[src/rtl/cordic_seq.sv]
// Iterative rotation-mode CORDIC: one micro-rotation per clock, arctan constants from an
// external combinational rom addressed by the iteration index. Returns cos/sin of i_theta.
module cordic_seq #(
  parameter int unsigned   ITERS = 24,
  parameter int unsigned   DW    = 26,
  parameter int unsigned   AW    = 5,
  parameter logic [DW-1:0] KINIT = 26'h09B74ED
) (
  input  logic          i_clk,
  input  logic          i_rst_n,
  input  logic          i_start,
  input  logic [DW-1:0] i_theta,
  output logic          o_busy,
  output logic          o_done,
  output logic [DW-1:0] o_cos,
  output logic [DW-1:0] o_sin,
  output logic [AW-1:0] o_rom_addr,
  input  logic [DW-1:0] i_rom_data
);

  typedef enum logic [1:0] {StIdle, StRun, StDone} state_e;

  // iter is one bit wider than the rom address so ITERS=32 reaches its last index cleanly
  localparam logic [AW:0] LastIter = (AW+1)'(ITERS - 1);

  state_e               r_state;
  logic [AW:0]          r_iter;
  logic signed [DW-1:0] r_x;
  logic signed [DW-1:0] r_y;
  logic signed [DW-1:0] r_z;
  logic [DW-1:0]        r_cos;
  logic [DW-1:0]        r_sin;
  logic                 r_busy;
  logic                 r_done;

  logic                 w_dir;
  logic signed [DW-1:0] w_x_sh;
  logic signed [DW-1:0] w_y_sh;
  logic signed [DW-1:0] w_atan;
  logic signed [DW-1:0] w_x_nxt;
  logic signed [DW-1:0] w_y_nxt;
  logic signed [DW-1:0] w_z_nxt;

  always_comb begin
    w_dir   = ~r_z[DW-1];
    w_x_sh  = r_x >>> r_iter;
    w_y_sh  = r_y >>> r_iter;
    w_atan  = $signed(i_rom_data);
    w_x_nxt = r_x;
    w_y_nxt = r_y;
    w_z_nxt = r_z;
    // Rotate toward z = 0; all sums wrap at DW bits
    if (w_dir) begin
      w_x_nxt = r_x - w_y_sh;
      w_y_nxt = r_y + w_x_sh;
      w_z_nxt = r_z - w_atan;
    end else begin
      w_x_nxt = r_x + w_y_sh;
      w_y_nxt = r_y - w_x_sh;
      w_z_nxt = r_z + w_atan;
    end
  end

  always_ff @(posedge i_clk or negedge i_rst_n) begin
    if (!i_rst_n) begin
      r_state <= StIdle;
      r_iter  <= '0;
      r_x     <= '0;
      r_y     <= '0;
      r_z     <= '0;
      r_cos   <= '0;
      r_sin   <= '0;
      r_busy  <= 1'b0;
      r_done  <= 1'b0;
    end else begin
      case (r_state)
        StIdle: begin
          if (i_start) begin
            r_x     <= KINIT;
            r_y     <= '0;
            r_z     <= i_theta;
            r_iter  <= '0;
            r_busy  <= 1'b1;
            r_state <= StRun;
          end
        end
        StRun: begin
          r_x    <= w_x_nxt;
          r_y    <= w_y_nxt;
          r_z    <= w_z_nxt;
          r_iter <= r_iter + 1'b1;
          if (r_iter == LastIter) begin
            r_cos   <= w_x_nxt;
            r_sin   <= w_y_nxt;
            r_done  <= 1'b1;
            r_state <= StDone;
          end
        end
        StDone: begin
          r_done  <= 1'b0;
          r_busy  <= 1'b0;
          r_state <= StIdle;
        end
        default: begin
          r_done  <= 1'b0;
          r_busy  <= 1'b0;
          r_state <= StIdle;
        end
      endcase
    end
  end

  assign o_busy     = r_busy;
  assign o_done     = r_done;
  assign o_cos      = r_cos;
  assign o_sin      = r_sin;
  assign o_rom_addr = (r_state == StRun) ? r_iter[AW-1:0] : '0;

endmodule

[config.mk]
export PLATFORM = asap7
export DESIGN_NAME = cordic_seq
export DESIGN_NICKNAME = d
export VERILOG_FILES = /design/src/rtl/cordic_seq.sv
export SDC_FILE = /design/constraint.sdc
export NUM_CORES = 1
export LEC_CHECK = 0
export BUFFER_PORTS_ARGS = -buffer_cell BUFx2_ASAP7_75t_R
export CAP_MARGIN = 30
export CELL_PAD_IN_SITES_DETAIL_PLACEMENT = 1
export CELL_PAD_IN_SITES_GLOBAL_PLACEMENT = 1
export CORE_AREA = 2.5 2.5 24.6 29.1
export CORNER = TC
export DETAILED_ROUTE_END_ITERATION = 8
export DIE_AREA = 0 0 27.1 31.6
export GPL_TIMING_DRIVEN = 0
export PLACE_DENSITY_LB_ADDON = 0.1
export SKIP_CTS_REPAIR_TIMING = 1
export SYNTH_ARGS = -nofsm -noshare
export SYNTH_HDL_FRONTEND = slang
export SYNTH_SLANG_ARGS = --single-unit
export TNS_END_PERCENT = 100
[constraint.sdc]
# times in ps, capacitances in fF
create_clock -name i_clk -period 880 [get_ports i_clk]
set_clock_uncertainty 5 [all_clocks]
set_input_delay 176 -clock i_clk [delete_from_list [all_inputs] [get_ports i_clk]]
set_output_delay 176 -clock i_clk [all_outputs]
set_load 2 [all_outputs]
# ---- Yosys cells after proc, flatten, opt, wreduce, memory -nomap -nowiden
# Index checks and enable logic that the tools add are counted.
dict set report word_totals {
  regBits 140
  latchBits 0
  ramBits 0
  mem_bits_ro 0
  input_bits 55
  mem_count 0
}
dict set report classes {
  add_sub_neg 7
  n_mul 0
  n_div 0
  magnitude_cmp 0
  eq_ne 4
  shift 2
  n_mux 19
  n_bitwise 2
  n_reduce_logical 7
}
# cell n
set ops {}
lappend ops {{two-way mux 26 bit} 6}
lappend ops {{one-hot mux 26 bit (2 select lines)} 3}
lappend ops {{adder 26 bit} 3}
lappend ops {{subtractor 26 bit} 3}
lappend ops {{>>> shifter 26 x 6 -> 26 bit} 2}
lappend ops {{one-hot mux 6 bit (2 select lines)} 1}
lappend ops {{AND reduction 2 bit} 5}
lappend ops {{adder 6 x 1 -> 6 bit, second input constant} 1}
lappend ops {{== test 6 x 5 -> 1 bit, second input constant} 1}
lappend ops {{two-way mux 6 bit} 1}
lappend ops {{two-way mux 5 bit} 1}
lappend ops {{two-way mux 2 bit} 2}
lappend ops {{inequality test 2 bit, second input constant} 2}
lappend ops {{one-hot mux 1 bit (2 select lines)} 2}
lappend ops {{one-hot mux 2 bit (2 select lines)} 1}
lappend ops {{== test 2 x 1 -> 1 bit, second input constant} 1}
lappend ops {{zero test 2 bit} 1}
lappend ops {{two-way mux 1 bit} 2}
lappend ops {{inverter 1 bit} 2}
lappend ops {{nonzero test 2 bit} 1}

# ---- Depth between registers and ports, before layout
# Gate-level depths: netlist of the first run.
dict set report logic_depth {
  ltp_word 4
  mapped_depth 26
  ltp_nobuf 23
}

# ---- Least setup slack after synthesis of the first run
# Ideal clock, no wire load.
dict set report synth_path {
  kind {flip-flop to flip-flop}
  start {register r_iter[0]}
  end {register r_y[23]}
  setup_ps 8.7
  t_arrival_ps 830.5
  setup_slack_ps 35.8
  stages_incl_launch_ff 26
  path_buffers 2
  period_less_slack_ps 844.2
  cell_sequence {DFFASRHQNx1 INVx1 BUFx3 BUFx2 OA211x2 OA21x2 OA211x2 OR3x1 OR2x2 AND2x2 XNOR2x2 FAx1 INVx1 FAx1 OA21x2 OA211x2 OR4x1 MAJx2 MAJx2 OA21x2 OR3x1 OA211x2 OR4x1 NAND2x1 XNOR2x2 AO32x1}
}
dict set report synth_via {
  elab_chain_len 4
}
# item line
set synth_rtl {}
lappend synth_rtl {{from (decl)} 27} ;# logic [AW:0] r_iter;
lappend synth_rtl {{from (signal assigned)} 91} ;# r_iter <= r_iter + 1'b1;
lappend synth_rtl {{>>> shifter 26 x 6 -> 26 bit *} 46} ;# w_x_sh = r_x >>> r_iter;
lappend synth_rtl {{adder 26 bit or subtractor 26 bit (tied branches)} {55, 59}}
lappend synth_rtl {{two-way mux 26 bit *} 53} ;# if (w_dir) begin
lappend synth_rtl {{one-hot mux 26 bit (2 select lines) *} 76} ;# case (r_state)
lappend synth_rtl {{to (signal assigned)} 89} ;# r_y <= w_y_nxt;
lappend synth_rtl {{to (decl)} 29} ;# logic signed [DW-1:0] r_y;
# Mark *: on every way between the ends. The rest lies on a longest branch, timed or not.
# A chain may end at the register's enable or synchronous reset.

# ---- Final worst setup path of the first run
# Same ends and word-level chain as after synthesis.

==> results of run 1 <==
metal layers:
metal,vias to the layer above,track usage,wire (um)
M2,12211,0.2424,2940
M1,7547,-,-
M5,8,0.03203,328
M6,0,0,5
M3,1403,0.2501,4362
M7,-,0,0
M4,194,0.03885,917
layout by cell type, fill, tap and decap left out, types with 13 or more instances in the layout:
cell and count:
AND2x2_ASAP7_75t_R 101, AND3x1_ASAP7_75t_R 70, AO21x1_ASAP7_75t_R 142, AO221x1_ASAP7_75t_R 14, AO22x1_ASAP7_75t_R 17, AO32x1_ASAP7_75t_R 26, AOI21x1_ASAP7_75t_R 29, AOI22x1_ASAP7_75t_R 13
BUFx16f_ASAP7_75t_R 16, BUFx2_ASAP7_75t_R 217, BUFx3_ASAP7_75t_R 25, DFFASRHQNx1_ASAP7_75t_R 140, INVx1_ASAP7_75t_R 172, MAJx2_ASAP7_75t_R 54, NAND2x1_ASAP7_75t_R 135, NOR2x1_ASAP7_75t_R 73
NOR3x1_ASAP7_75t_R 13, OA211x2_ASAP7_75t_R 133, OA21x2_ASAP7_75t_R 132, OA31x2_ASAP7_75t_R 29, OAI21x1_ASAP7_75t_R 24, OAI22x1_ASAP7_75t_R 20, OR2x2_ASAP7_75t_R 74, OR3x1_ASAP7_75t_R 128
OR4x1_ASAP7_75t_R 30, TIEHIx1_ASAP7_75t_R 140, XNOR2x2_ASAP7_75t_R 157, XOR2x2_ASAP7_75t_R 40
critical path, delay by kind of cell, from the launching register on:
kind,cells,cell delay [ps]
AOI/OAI and AO/OA,6,197
xor gates and xnor gates,2,70
adders and majority gates,4,119
buffers and inverters,4,115
DFF,1,81
and+or+nand+nor,9,261
stage by stage:
step	instances	util	setup TNS, ps	instance area (sq um)
global placement	2441	0.4634	-381.5	267.4
global route	2492	0.4823	-0.8715	278.3
CTS	2475	0.4770	-506.5	275.2
finish	2492	0.4823	0	278.3
floorplan	2138	-	0	253.8
detailed placement	2443	0.4650	-433.5	268.3
flip-flops by register name, indices dropped and copies added (netlist names):
name     flops
r_z         26
r_x         26
o_done       1
r_state      2
o_cos       26
r_y         26
o_busy       1
r_iter       6
o_sin       26
how the worst max path moves through the flow:
| stage | from | slack (ps) | endpoint | cells past startpoint |
|---|---|---|---|---|
| after floorplan | r_iter[0] | 36 | r_y[23] | 25 |
| after global placement | r_iter[0] | -53 | r_y[23] | 25 |
| after CTS | r_iter[0] | -67 | r_y[23] | 25 |
| final | r_iter[0] | 12 | r_y[23] | 25 |
| after detailed placement | r_iter[0] | -58 | r_y[23] | 25 |
| after global routing | r_iter[1] | -0.9 | r_y[23] | 26 |
layout make-up:
cell class,instances,area share
inverter,175,0.02772
multi-input combinational,1554,0.6371
clock buffer,21,0.02106
tie,140,0.02200
sequential,140,0.1907
clock inverter,11,0.003720
buffer,126,0.03929
tap,194,0.02033
timing repair buffer,131,0.03809
cells by family (layout without fill, tap and decap cells):
kind of cell	count (synthesis)	in the layout	synth area share
other cells	1	140	0.0001766
fa+ha+maj	59	59	0.03272
compound gates	635	635	0.3095
flops	140	140	0.2142
buf+inv	304	464	0.07174
simple gates	663	663	0.2441
xor+xnor	197	197	0.1275
==> out/results.md, run 1 <==
| Quantity | Value | Unit |
|---|---|---|
| Nature of the critical path startpoint | flop | - |
| Cell at the slowest stage of the critical path | DFFASRHQNx1_ASAP7_75t_R | - |
| Delay of the slowest cell on the worst path | 81 | ps |
| Ys flop type | DFFASRHQNx1_ASAP7_75t_R | - |
| Result of the run | finished, final reports clean | - |
| # port buffers | 109 | - |
| Clock input transition at the sequential cells of the worst setup and hold paths | 13 | ps |
| Required time of the worst setup path | 949 | ps |
| Clock root buffer master | BUFx8_ASAP7_75t_R | - |
| Flop and latch count out of synthesis | 140 | - |
| Final period utilization | 0.9865 | - |
| Mapped Area | 247.7 | sq um |
| Number of ports placed on the die boundary | 114 | - |
| DRC violation count after routing | 0 | - |
| Global route overflow | 0 | - |
| Number of clock buffers inserted by TritonCTS | 17 | - |
| Post-DP HPWL | 6756 | um |
| Share of the yosys chip area belonging to registers | 0.2142 | - |
| Core region area | 577.0 | sq um |
| Number of clock sinks seen by CTS | 140 | - |
| Detailed-route wire length | 8553 | um |
| Ant diodes | 0 | - |
| Share of final-layout standard cells stronger than drive strength 1 | 0.4617 | - |
| Critical path endpoint category | flop | - |
| Count of antenna-violating nets left after detailed routing | 0 | - |
| Hold path depth | 1 | - |
| Most frequently used cell type in the post-synthesis netlist | INVx1_ASAP7_75t_R | - |
| Max-slew violation count | 0 | - |
| Average footprint of a synthesized cell | 0.1239 | sq um |
| Data arrival at the endpoint of the critical path | 938 | ps |
| Yosys warns | 1 | - |
| Worst skew pair latency | 87 | ps |
| Final worst path period need | 868.1 | ps |
| Vias in the first global route | 19183 | - |
| Max-cap violations | 0 | - |
| Worst setup slack before clock tree synthesis | -58.41 | ps |
| Cell type with the highest occurrence count on the critical path | OA211x2_ASAP7_75t_R | - |
| Total Routing Usage GR | 0.1166 | - |
| Area of the multi-input gates | 177.3 | sq um |
| Distinct cells, synth | 50 | - |
| Post-DR wirelength/cell | 3.432 | um |
| Sequential standard cell area | 53.07 | sq um |
| Area share of the leading cell type in the synthesized netlist | 0.2142 | - |
| Worst slew margin | 0.5414 | - |
| Number of H-tree levels | 4 | - |
| Vertical die dimension | 31.60 | um |
| Cell type contributing the most total cell area after synthesis | DFFASRHQNx1_ASAP7_75t_R | - |
| Min-delay worst type | reg2reg | - |
| Layout filler cell count | 4041 | - |
| Die width | 27.10 | um |
| Fin worst setup slack | 11.89 | ps |
| Crit path max fanout | 10 | - |
| Number of setup violations in the final report | 0 | - |
| TritonCTS clock tree | done | - |
| FF-to-FF path depth | 25 | - |
| Number of instances in the synthesized netlist | 1999 | - |
| Startpoint of the worst register-to-register path | r_iter[0] | - |
| Number of placement rows | 97 | - |
| Number of nets in the layout | 2345 | - |
| Maximum clock insertion buffer count | 2 | - |
| Reg2Reg Capture Point | r_y[23] | - |
| Hold Slack | 52.46 | ps |
| Share of flip-flops with an asynchronous set or reset | 1.000 | - |
| Global-route wire length before repair | 12060 | um |
| Hold-critical path endpoint | o_sin[10] | - |
| DRC violation total after the first TritonRoute iteration | 511 | - |
| Worst Min Path Start | o_sin[10] | - |
| Pre-antenna DRT Iters | 4 | - |
| Fmax achieved | 1152 | MHz |
| Reg-to-reg setup timing slack | 12 | ps |
| Maximum number of pins on one net before global-route repair | 54 | - |
| Area growth, synth to finish | 12.34 | % |
| Starting density of the core | 0.4293 | - |
| Die Area | 856.4 | sq um |
| Via density per instance | 8.573 | - |
| Synth area leaders | DFFASRHQNx1_ASAP7_75t_R 21%, XNOR2x2_ASAP7_75t_R 10%, OA211x2_ASAP7_75t_R 6.3% | - |
| Final weighted congestion in routability-driven placement | 0.7136 | - |
| Final Hold Violating Endpoints | 0 | - |
| Worst-Margin Slew | 146.7 | ps |
| Top cells by instance count after synthesis | 174 x INVx1_ASAP7_75t_R, 157 x XNOR2x2_ASAP7_75t_R, 142 x AO21x1_ASAP7_75t_R | - |
| Type of the worst setup path | reg2reg | - |
| Via count | 21363 | - |
Power of run 1 is not shown: default switching activity piles up to over one toggle a cycle in this logic, so the estimate is an artifact.
==> inputs of run 2 (changes only) <==
--- a/config.mk
+++ b/config.mk
@@ -5,7 +5,7 @@
 export SDC_FILE = /design/constraint.sdc
 export NUM_CORES = 1
 export LEC_CHECK = 0
-export BUFFER_PORTS_ARGS = -buffer_cell BUFx2_ASAP7_75t_R
+export BUFFER_PORTS_ARGS = -buffer_cell BUFx4_ASAP7_75t_R
 export CAP_MARGIN = 30
 export CELL_PAD_IN_SITES_DETAIL_PLACEMENT = 1
 export CELL_PAD_IN_SITES_GLOBAL_PLACEMENT = 1
==> run 2 against run 1 <==
Final area up 1.2%. Sequential cell count is the same. Worst setup slack better by 1.3 ps. Via count decreased by 1.2%. Fmax grew 0.15%. First-iteration DRC count fell by 9.8%. Global-route usage is essentially flat. Register-to-register slack about the same. Clock-buffer cell count increased by 4. Largest cell class unchanged.
==> out/results.md, run 2 (same netlist as run 1, synthesis figures left out) <==
| Quantity | Value | Unit | Change |
|---|---|---|---|
| Number of clock sinks seen by CTS | 140 | - | unchanged |
| Nature of the critical path startpoint | flop | - | unchanged |
| Data arrival at the endpoint of the critical path | 937 | ps | was 938 ps |
| Worst skew pair latency | 85 | ps | was 87 ps |
| Fmax achieved | 1154 | MHz | was 1152 MHz |
| Post-DR wirelength/cell | 3.430 | um | was 3.432 um |
| Cell at the slowest stage of the critical path | DFFASRHQNx1_ASAP7_75t_R | - | unchanged |
| Post-DP HPWL | 6750 | um | was 6756 um |
| Crit path max fanout | 10 | - | unchanged |
| Number of placement rows | 97 | - | unchanged |
| Final weighted congestion in routability-driven placement | 0.7053 | - | was 0.7136 |
| Number of nets in the layout | 2342 | - | was 2345 |
| Detailed-route wire length | 8533 | um | was 8553 um |
| Via count | 21106 | - | was 21363 |
| Share of final-layout standard cells stronger than drive strength 1 | 0.4590 | - | was 0.4617 |
| Worst-Margin Slew | 157.8 | ps | was 146.7 ps |
| Global-route wire length before repair | 12130 | um | was 12060 um |
| Pre-antenna DRT Iters | 4 | - | unchanged |
| Final period utilization | 0.9850 | - | was 0.9865 |
| Total Routing Usage GR | 0.1170 | - | was 0.1166 |
| Final Hold Violating Endpoints | 0 | - | unchanged |
| Clock input transition at the sequential cells of the worst setup and hold paths | 13 | ps | about the same |
| Post-place instance area | 271.5 | sq um | was 268.3 sq um |
| Critical path endpoint category | flop | - | unchanged |
| Hold Slack | 52.47 | ps | was 52.46 ps |
| Worst Path Buf+Inv | 3 | - | was 4 |
| Number of cells after detailed placement | 2443 | - | unchanged |
| Die Area | 856.4 | sq um | unchanged |
| Most common cell after layout, fill and taps aside | INVx1_ASAP7_75t_R | - | was BUFx2_ASAP7_75t_R |
| Min-delay worst type | reg2reg | - | unchanged |
| Type of the worst setup path | reg2reg | - | unchanged |
| Util after Layout | 0.4879 | - | was 0.4823 |
| Cell type with the highest occurrence count on the critical path | OA211x2_ASAP7_75t_R | - | unchanged |
| DRC violation total after the first TritonRoute iteration | 461 | - | was 511 |
| Global route overflow | 0 | - | unchanged |
| Number of clock buffers inserted by TritonCTS | 17 | - | unchanged |
| Number of ports placed on the die boundary | 114 | - | unchanged |
| Core region area | 577.0 | sq um | unchanged |
| Cell type group with the largest total delay on the critical path | compound AO/OA/AOI/OAI gates | - | was simple AND/OR/NAND/NOR gates |
| Final worst path period need | 866.8 | ps | was 868.1 ps |
| # port buffers | 109 | - | unchanged |
| Maximum clock insertion buffer count | 2 | - | unchanged |
| Worst slew margin | 0.5070 | - | was 0.5414 |
| Area growth, synth to finish | 13.64 | % | was 12.34% |
| Result of the run | finished, final reports clean | - | unchanged |
| Vertical die dimension | 31.60 | um | unchanged |
| Critical Path, Cell by Cell | INVx3 -> BUFx6f -> OA211x2 -> OA21x2 -> OA211x2 -> OR3x2 -> OR2x6 -> AND2x2 -> XNOR2x2 -> FAx1 -> INVx1 -> FAx1 -> OA21x2 -> OA211x2 -> OR4x1 -> MAJx2 -> MAJx2 -> OA21x2 -> OR3x1 -> OA211x2 -> OR4x1 -> NAND2x1 -> XNOR2x2 -> AO32x1 | - |  |
| Die width | 27.10 | um | unchanged |
| Number of H-tree levels | 4 | - | unchanged |
| Ant diodes | 0 | - | unchanged |
| Maximum number of pins on one net before global-route repair | 49 | - | was 54 |
| TritonCTS clock tree | done | - | unchanged |
| Final non-filler cell total | 2488 | - | was 2492 |
| Starting density of the core | 0.4293 | - | unchanged |
| Vias in the first global route | 19415 | - | was 19183 |
| Max-slew violation count | 0 | - | unchanged |
| Count of antenna-violating nets left after detailed routing | 0 | - | unchanged |
| Max-cap violations | 0 | - | unchanged |
| Non-Filler Cell Area, Final | 281.5 | sq um | was 278.3 sq um |
| Unrepaired setup endpoints after global routing | false | - |  |
| Delay of the slowest cell on the worst path | 82 | ps | was 81 ps |
| Clock root buffer master | BUFx8_ASAP7_75t_R | - | unchanged |
| DRC violation count after routing | 0 | - | unchanged |
| Required time of the worst setup path | 950 | ps | was 949 ps |
| Number of setup violations in the final report | 0 | - | unchanged |
| Via density per instance | 8.483 | - | was 8.573 |
| Leading cell types in the layout, fill and taps excluded | 172 x INVx1_ASAP7_75t_R, 157 x XNOR2x2_ASAP7_75t_R, 142 x AO21x1_ASAP7_75t_R, 140 x DFFASRHQNx1_ASAP7_75t_R, 140 x TIEHIx1_ASAP7_75t_R | - | was 217 x BUFx2_ASAP7_75t_R, 172 x INVx1_ASAP7_75t_R, 157 x XNOR2x2_ASAP7_75t_R, 142 x AO21x1_ASAP7_75t_R |
## run 2: cell count changes in the layout (fill, tap and decap cells not counted), moves of 4 or more
cell / change
BUFx2_ASAP7_75t_R: -109
BUFx3_ASAP7_75t_R: -5
BUFx4_ASAP7_75t_R: +107
INVx4_ASAP7_75t_R: -4
NAND2x1_ASAP7_75t_R: +4
NAND2x2_ASAP7_75t_R: -4
## run 2: final cells by class
| cell class | instances | area, sq um |
|---|---|---|
| well taps | 194 | 5.657 |
| repair buffers | 128 | 13.52 |
| tie cells | 140 | 6.124 |
| fillers | 4025 | 295.5 |
| plain buffers | 126 | 11.07 |
| flip-flops and latches | 140 | 53.07 |
| clock inverters | 6 | 0.5540 |
| multi-input cells | 1554 | 177.1 |
| inverters | 175 | 7.713 |
| clock buffers | 25 | 6.751 |
## run 2: layer usage
| layer | part of all wire | global-route usage | wire length (um) |
|---|---|---|---|
| M5 | 0.048 | 0.04072 | 411 |
| M6 | 0 | 0 | 0 |
| M4 | 0.11 | 0.03962 | 953 |
| M7 | 0 | 0 | 0 |
| M3 | 0.50 | 0.2471 | 4261 |
| M2 | 0.34 | 0.2400 | 2907 |
## run 2: worst paths after layout
kind | from | to | slack, ps | depth (start not counted)
worst max-delay path | r_iter[0] | r_y[23] | 13 | 24
worst min-delay path | o_sin[3] | o_sin[3] | 52 | 1
worst max register to register | r_iter[0] | r_y[23] | 13 | 24
worst min register to register | o_sin[3] | o_sin[3] | 52 | 1
max in group asynchronous | i_rst_n | r_iter[5] | 624 | 2
min in group asynchronous | i_rst_n | o_cos[5] | 107 | 1
## run 2: worst reg2reg max path: stages, from the launching register on
cell,delay (ps)
DFFASRHQNx1_ASAP7_75t_R,82
INVx3_ASAP7_75t_R,27
BUFx6f_ASAP7_75t_R,28
OA211x2_ASAP7_75t_R,56
OA21x2_ASAP7_75t_R,30
OA211x2_ASAP7_75t_R,33
OR3x2_ASAP7_75t_R,40
OR2x6_ASAP7_75t_R,32
AND2x2_ASAP7_75t_R,21
XNOR2x2_ASAP7_75t_R,30
FAx1_ASAP7_75t_R,21
INVx1_ASAP7_75t_R,22
FAx1_ASAP7_75t_R,37
OA21x2_ASAP7_75t_R,30
OA211x2_ASAP7_75t_R,31
OR4x1_ASAP7_75t_R,42
MAJx2_ASAP7_75t_R,33
MAJx2_ASAP7_75t_R,31
OA21x2_ASAP7_75t_R,28
OR3x1_ASAP7_75t_R,33
OA211x2_ASAP7_75t_R,41
OR4x1_ASAP7_75t_R,40
NAND2x1_ASAP7_75t_R,17
XNOR2x2_ASAP7_75t_R,39
AO32x1_ASAP7_75t_R,33
## run 2: through the flow
stage               setup slack (ps)  setup TNS [ps]
detailed placement            -56.20          -418.3
floorplan                      35.77               0
global placement              -51.90          -372.2
finish                         13.17               0
global route                  0.2091               0
CTS                           -60.60          -460.1
Power of run 2 is left out for the same reason.
==> inputs of run 3 (changes only) <==
--- a/config.mk
+++ b/config.mk
@@ -11,6 +11,7 @@
 export CELL_PAD_IN_SITES_GLOBAL_PLACEMENT = 1
 export CORE_AREA = 2.5 2.5 24.6 29.1
 export CORNER = TC
+export CTS_BUF_LIST = BUFx4_ASAP7_75t_R BUFx8_ASAP7_75t_R
 export DETAILED_ROUTE_END_ITERATION = 8
 export DIE_AREA = 0 0 27.1 31.6
 export GPL_TIMING_DRIVEN = 0
==> constraint.sdc (replaced) <==
# times in ps, capacitances in fF
create_clock -name i_clk -period 1010 [get_ports i_clk]
set_clock_uncertainty 5 [all_clocks]
set_input_delay 202 -clock i_clk [delete_from_list [all_inputs] [get_ports i_clk]]
set_output_delay 202 -clock i_clk [all_outputs]
set_load 2 [all_outputs]
==> run 3 against run 2 <==
Worst setup slack improved by 38 ps. Via count rose by 0.40%. Fmax fell by 9.6%. Register-to-register slack improved by 38 ps. Die area did not move. Wire length rose by 0.15%. Worst hold slack got worse by 0.091 ps. Global-route usage barely moved. Final area fell by 2.1%. Critical path type unchanged. Largest cell class unchanged. Highest routed layer is now M6.
==> out/results.md, run 3 (same netlist as run 1, synthesis figures left out) <==
| Quantity | Value | Unit | Change |
|---|---|---|---|
| Result of the run | finished, final reports clean | - | unchanged |
| Die Area | 856.4 | sq um | unchanged |
| Cell type group with the largest total delay on the critical path | compound AO/OA/AOI/OAI gates | - | unchanged |
| Clock input transition at the sequential cells of the worst setup and hold paths | 19 | ps | was 13 ps |
| Max-slew violation count | 0 | - | unchanged |
| Total Routing Usage GR | 0.1168 | - | was 0.1170 |
| Type of the worst setup path | reg2reg | - | unchanged |
| Via count | 21191 | - | was 21106 |
| Starting density of the core | 0.4293 | - | unchanged |
| Critical path endpoint category | flop | - | unchanged |
| Core region area | 577.0 | sq um | unchanged |
| Number of H-tree levels | 4 | - | unchanged |
| Pre-antenna DRT Iters | 4 | - | unchanged |
| Min-delay worst type | reg2reg | - | unchanged |
| Maximum number of pins on one net before global-route repair | 49 | - | unchanged |
| Vertical die dimension | 31.60 | um | unchanged |
| Layout filler cell count | 4023 | - | was 4025 |
| Cell type with the highest occurrence count on the critical path | OA211x2_ASAP7_75t_R | - | unchanged |
| Crit path max fanout | 10 | - | unchanged |
| Data arrival at the endpoint of the critical path | 1018 | ps | was 937 ps |
| Final weighted congestion in routability-driven placement | 0.7053 | - | unchanged |
| Required time of the worst setup path | 1069 | ps | was 950 ps |
| Share of final-layout standard cells stronger than drive strength 1 | 0.4539 | - | was 0.4590 |
| Final non-filler cell total | 2474 | - | was 2488 |
| Post-DP HPWL | 6750 | um | unchanged |
| Number of setup violations in the final report | 0 | - | unchanged |
| Via density per instance | 8.565 | - | was 8.483 |
| Number of ports placed on the die boundary | 114 | - | unchanged |
| Worst slew margin | 0.5113 | - | was 0.5070 |
| Worst skew pair latency | 76 | ps | was 85 ps |
| Sum Neg Setup Slack | 0 | ps | unchanged |
| Unrepaired setup endpoints after global routing | false | - | unchanged |
| Number of clock sinks seen by CTS | 140 | - | unchanged |
| Clock root buffer master | BUFx8_ASAP7_75t_R | - | unchanged |
| Worst-Margin Slew | 156.4 | ps | was 157.8 ps |
| Global route overflow | 0 | - | unchanged |
| Ant diodes | 0 | - | unchanged |
| DRC violation total after the first TritonRoute iteration | 411 | - | was 461 |
| TritonCTS clock tree | done | - | unchanged |
| # port buffers | 109 | - | unchanged |
| Max-cap violations | 0 | - | unchanged |
| Fin worst setup slack | 51.14 | ps | was 13.17 ps |
| Leading cell types in the layout, fill and taps excluded | 174 x INVx1_ASAP7_75t_R, 157 x XNOR2x2_ASAP7_75t_R, 142 x AO21x1_ASAP7_75t_R, 140 x DFFASRHQNx1_ASAP7_75t_R, 140 x TIEHIx1_ASAP7_75t_R | - | was 172 x INVx1_ASAP7_75t_R, 157 x XNOR2x2_ASAP7_75t_R, 142 x AO21x1_ASAP7_75t_R, 140 x DFFASRHQNx1_ASAP7_75t_R, 140 x TIEHIx1_ASAP7_75t_R |
| Die width | 27.10 | um | unchanged |
| DRC violation count after routing | 0 | - | unchanged |
| Worst setup slack before clock tree synthesis | 73.80 | ps | was -56.20 ps |
| Number of placement rows | 97 | - | unchanged |
| Post-DR wirelength/cell | 3.454 | um | was 3.430 um |
| Maximum clock insertion buffer count | 2 | - | unchanged |
| Area growth, synth to finish | 11.31 | % | was 13.64% |
| Cell at the slowest stage of the critical path | DFFASRHQNx1_ASAP7_75t_R | - | unchanged |
| Fmax achieved | 1043 | MHz | was 1154 MHz |
| Detailed-route wire length | 8546 | um | was 8533 um |
| Global-route wire length before repair | 12110 | um | was 12130 um |
| Final Hold Violating Endpoints | 0 | - | unchanged |
| Delay of the slowest cell on the worst path | 72 | ps | was 82 ps |
| Count of antenna-violating nets left after detailed routing | 0 | - | unchanged |
| Number of cells after detailed placement | 2443 | - | unchanged |
| Final worst path period need | 958.9 | ps | was 866.8 ps |
| Number of clock buffers inserted by TritonCTS | 17 | - | unchanged |
| Vias in the first global route | 19427 | - | was 19415 |
| Most common cell after layout, fill and taps aside | INVx1_ASAP7_75t_R | - | unchanged |
| Number of nets in the layout | 2328 | - | was 2342 |
| Final period utilization | 0.9494 | - | was 0.9850 |
| Nature of the critical path startpoint | flop | - | unchanged |
| Worst Path Buf+Inv | 4 | - | was 3 |
==> run 3: cell count changes in the layout (fill, tap and decap cells not counted), moves of 4 or more <==
| cell | before | now |
|---|---|---|
| BUFx16f_ASAP7_75t_R | 16 | 0 |
| BUFx8_ASAP7_75t_R | 3 | 19 |
| BUFx3_ASAP7_75t_R | 20 | 6 |
| BUFx2_ASAP7_75t_R | 108 | 117 |
| BUFx6f_ASAP7_75t_R | 10 | 2 |
| BUFx10_ASAP7_75t_R | 5 | 0 |
| BUFx12f_ASAP7_75t_R | 6 | 2 |
| INVx2_ASAP7_75t_R | 2 | 6 |
==> run 3: final cells by class <==
cell class	instances	area, sq um	area share
plain buffers	129	10.10	0.03664
clock buffers	20	3.426	0.01243
clock inverters	11	0.8456	0.003067
inverters	175	7.669	0.02781
multi-input cells	1554	176.8	0.6413
flip-flops and latches	140	53.07	0.1925
well taps	194	5.657	0.02052
tie cells	140	6.124	0.02221
repair buffers	111	12.00	0.04352
==> run 3: stage by stage <==
step	util	hold WS (ps)	instance area, sq um
after floorplan	-	50.55	253.8
after global placement	0.4689	52.85	270.6
after detailed placement	0.4705	52.61	271.5
after CTS	0.4779	52.75	275.7
after global routing	0.4779	54.28	275.7
final	0.4779	52.38	275.7
==> run 3: worst paths after layout <==
kind,from,to,slack [ps],cells after the start
setup / recovery,r_iter[0],r_y[23],51,25
setup reg to reg,r_iter[0],r_y[23],51,25
min in group asynchronous,i_rst_n,r_x[9],143,1
hold / removal,o_sin[7],o_sin[7],52,1
max in group asynchronous,i_rst_n,r_z[5],725,2
hold reg to reg,o_sin[7],o_sin[7],52,1
==> run 3: metal layers <==
| metal | routed length [um] | GRT usage |
|---|---|---|
| M2 | 2939 | 0.2389 |
| M3 | 4251 | 0.2466 |
| M4 | 930 | 0.04209 |
| M5 | 422 | 0.03883 |
| M6 | 2 | 0 |
| M7 | 0 | 0 |
Power of run 3 is left out for the same reason.
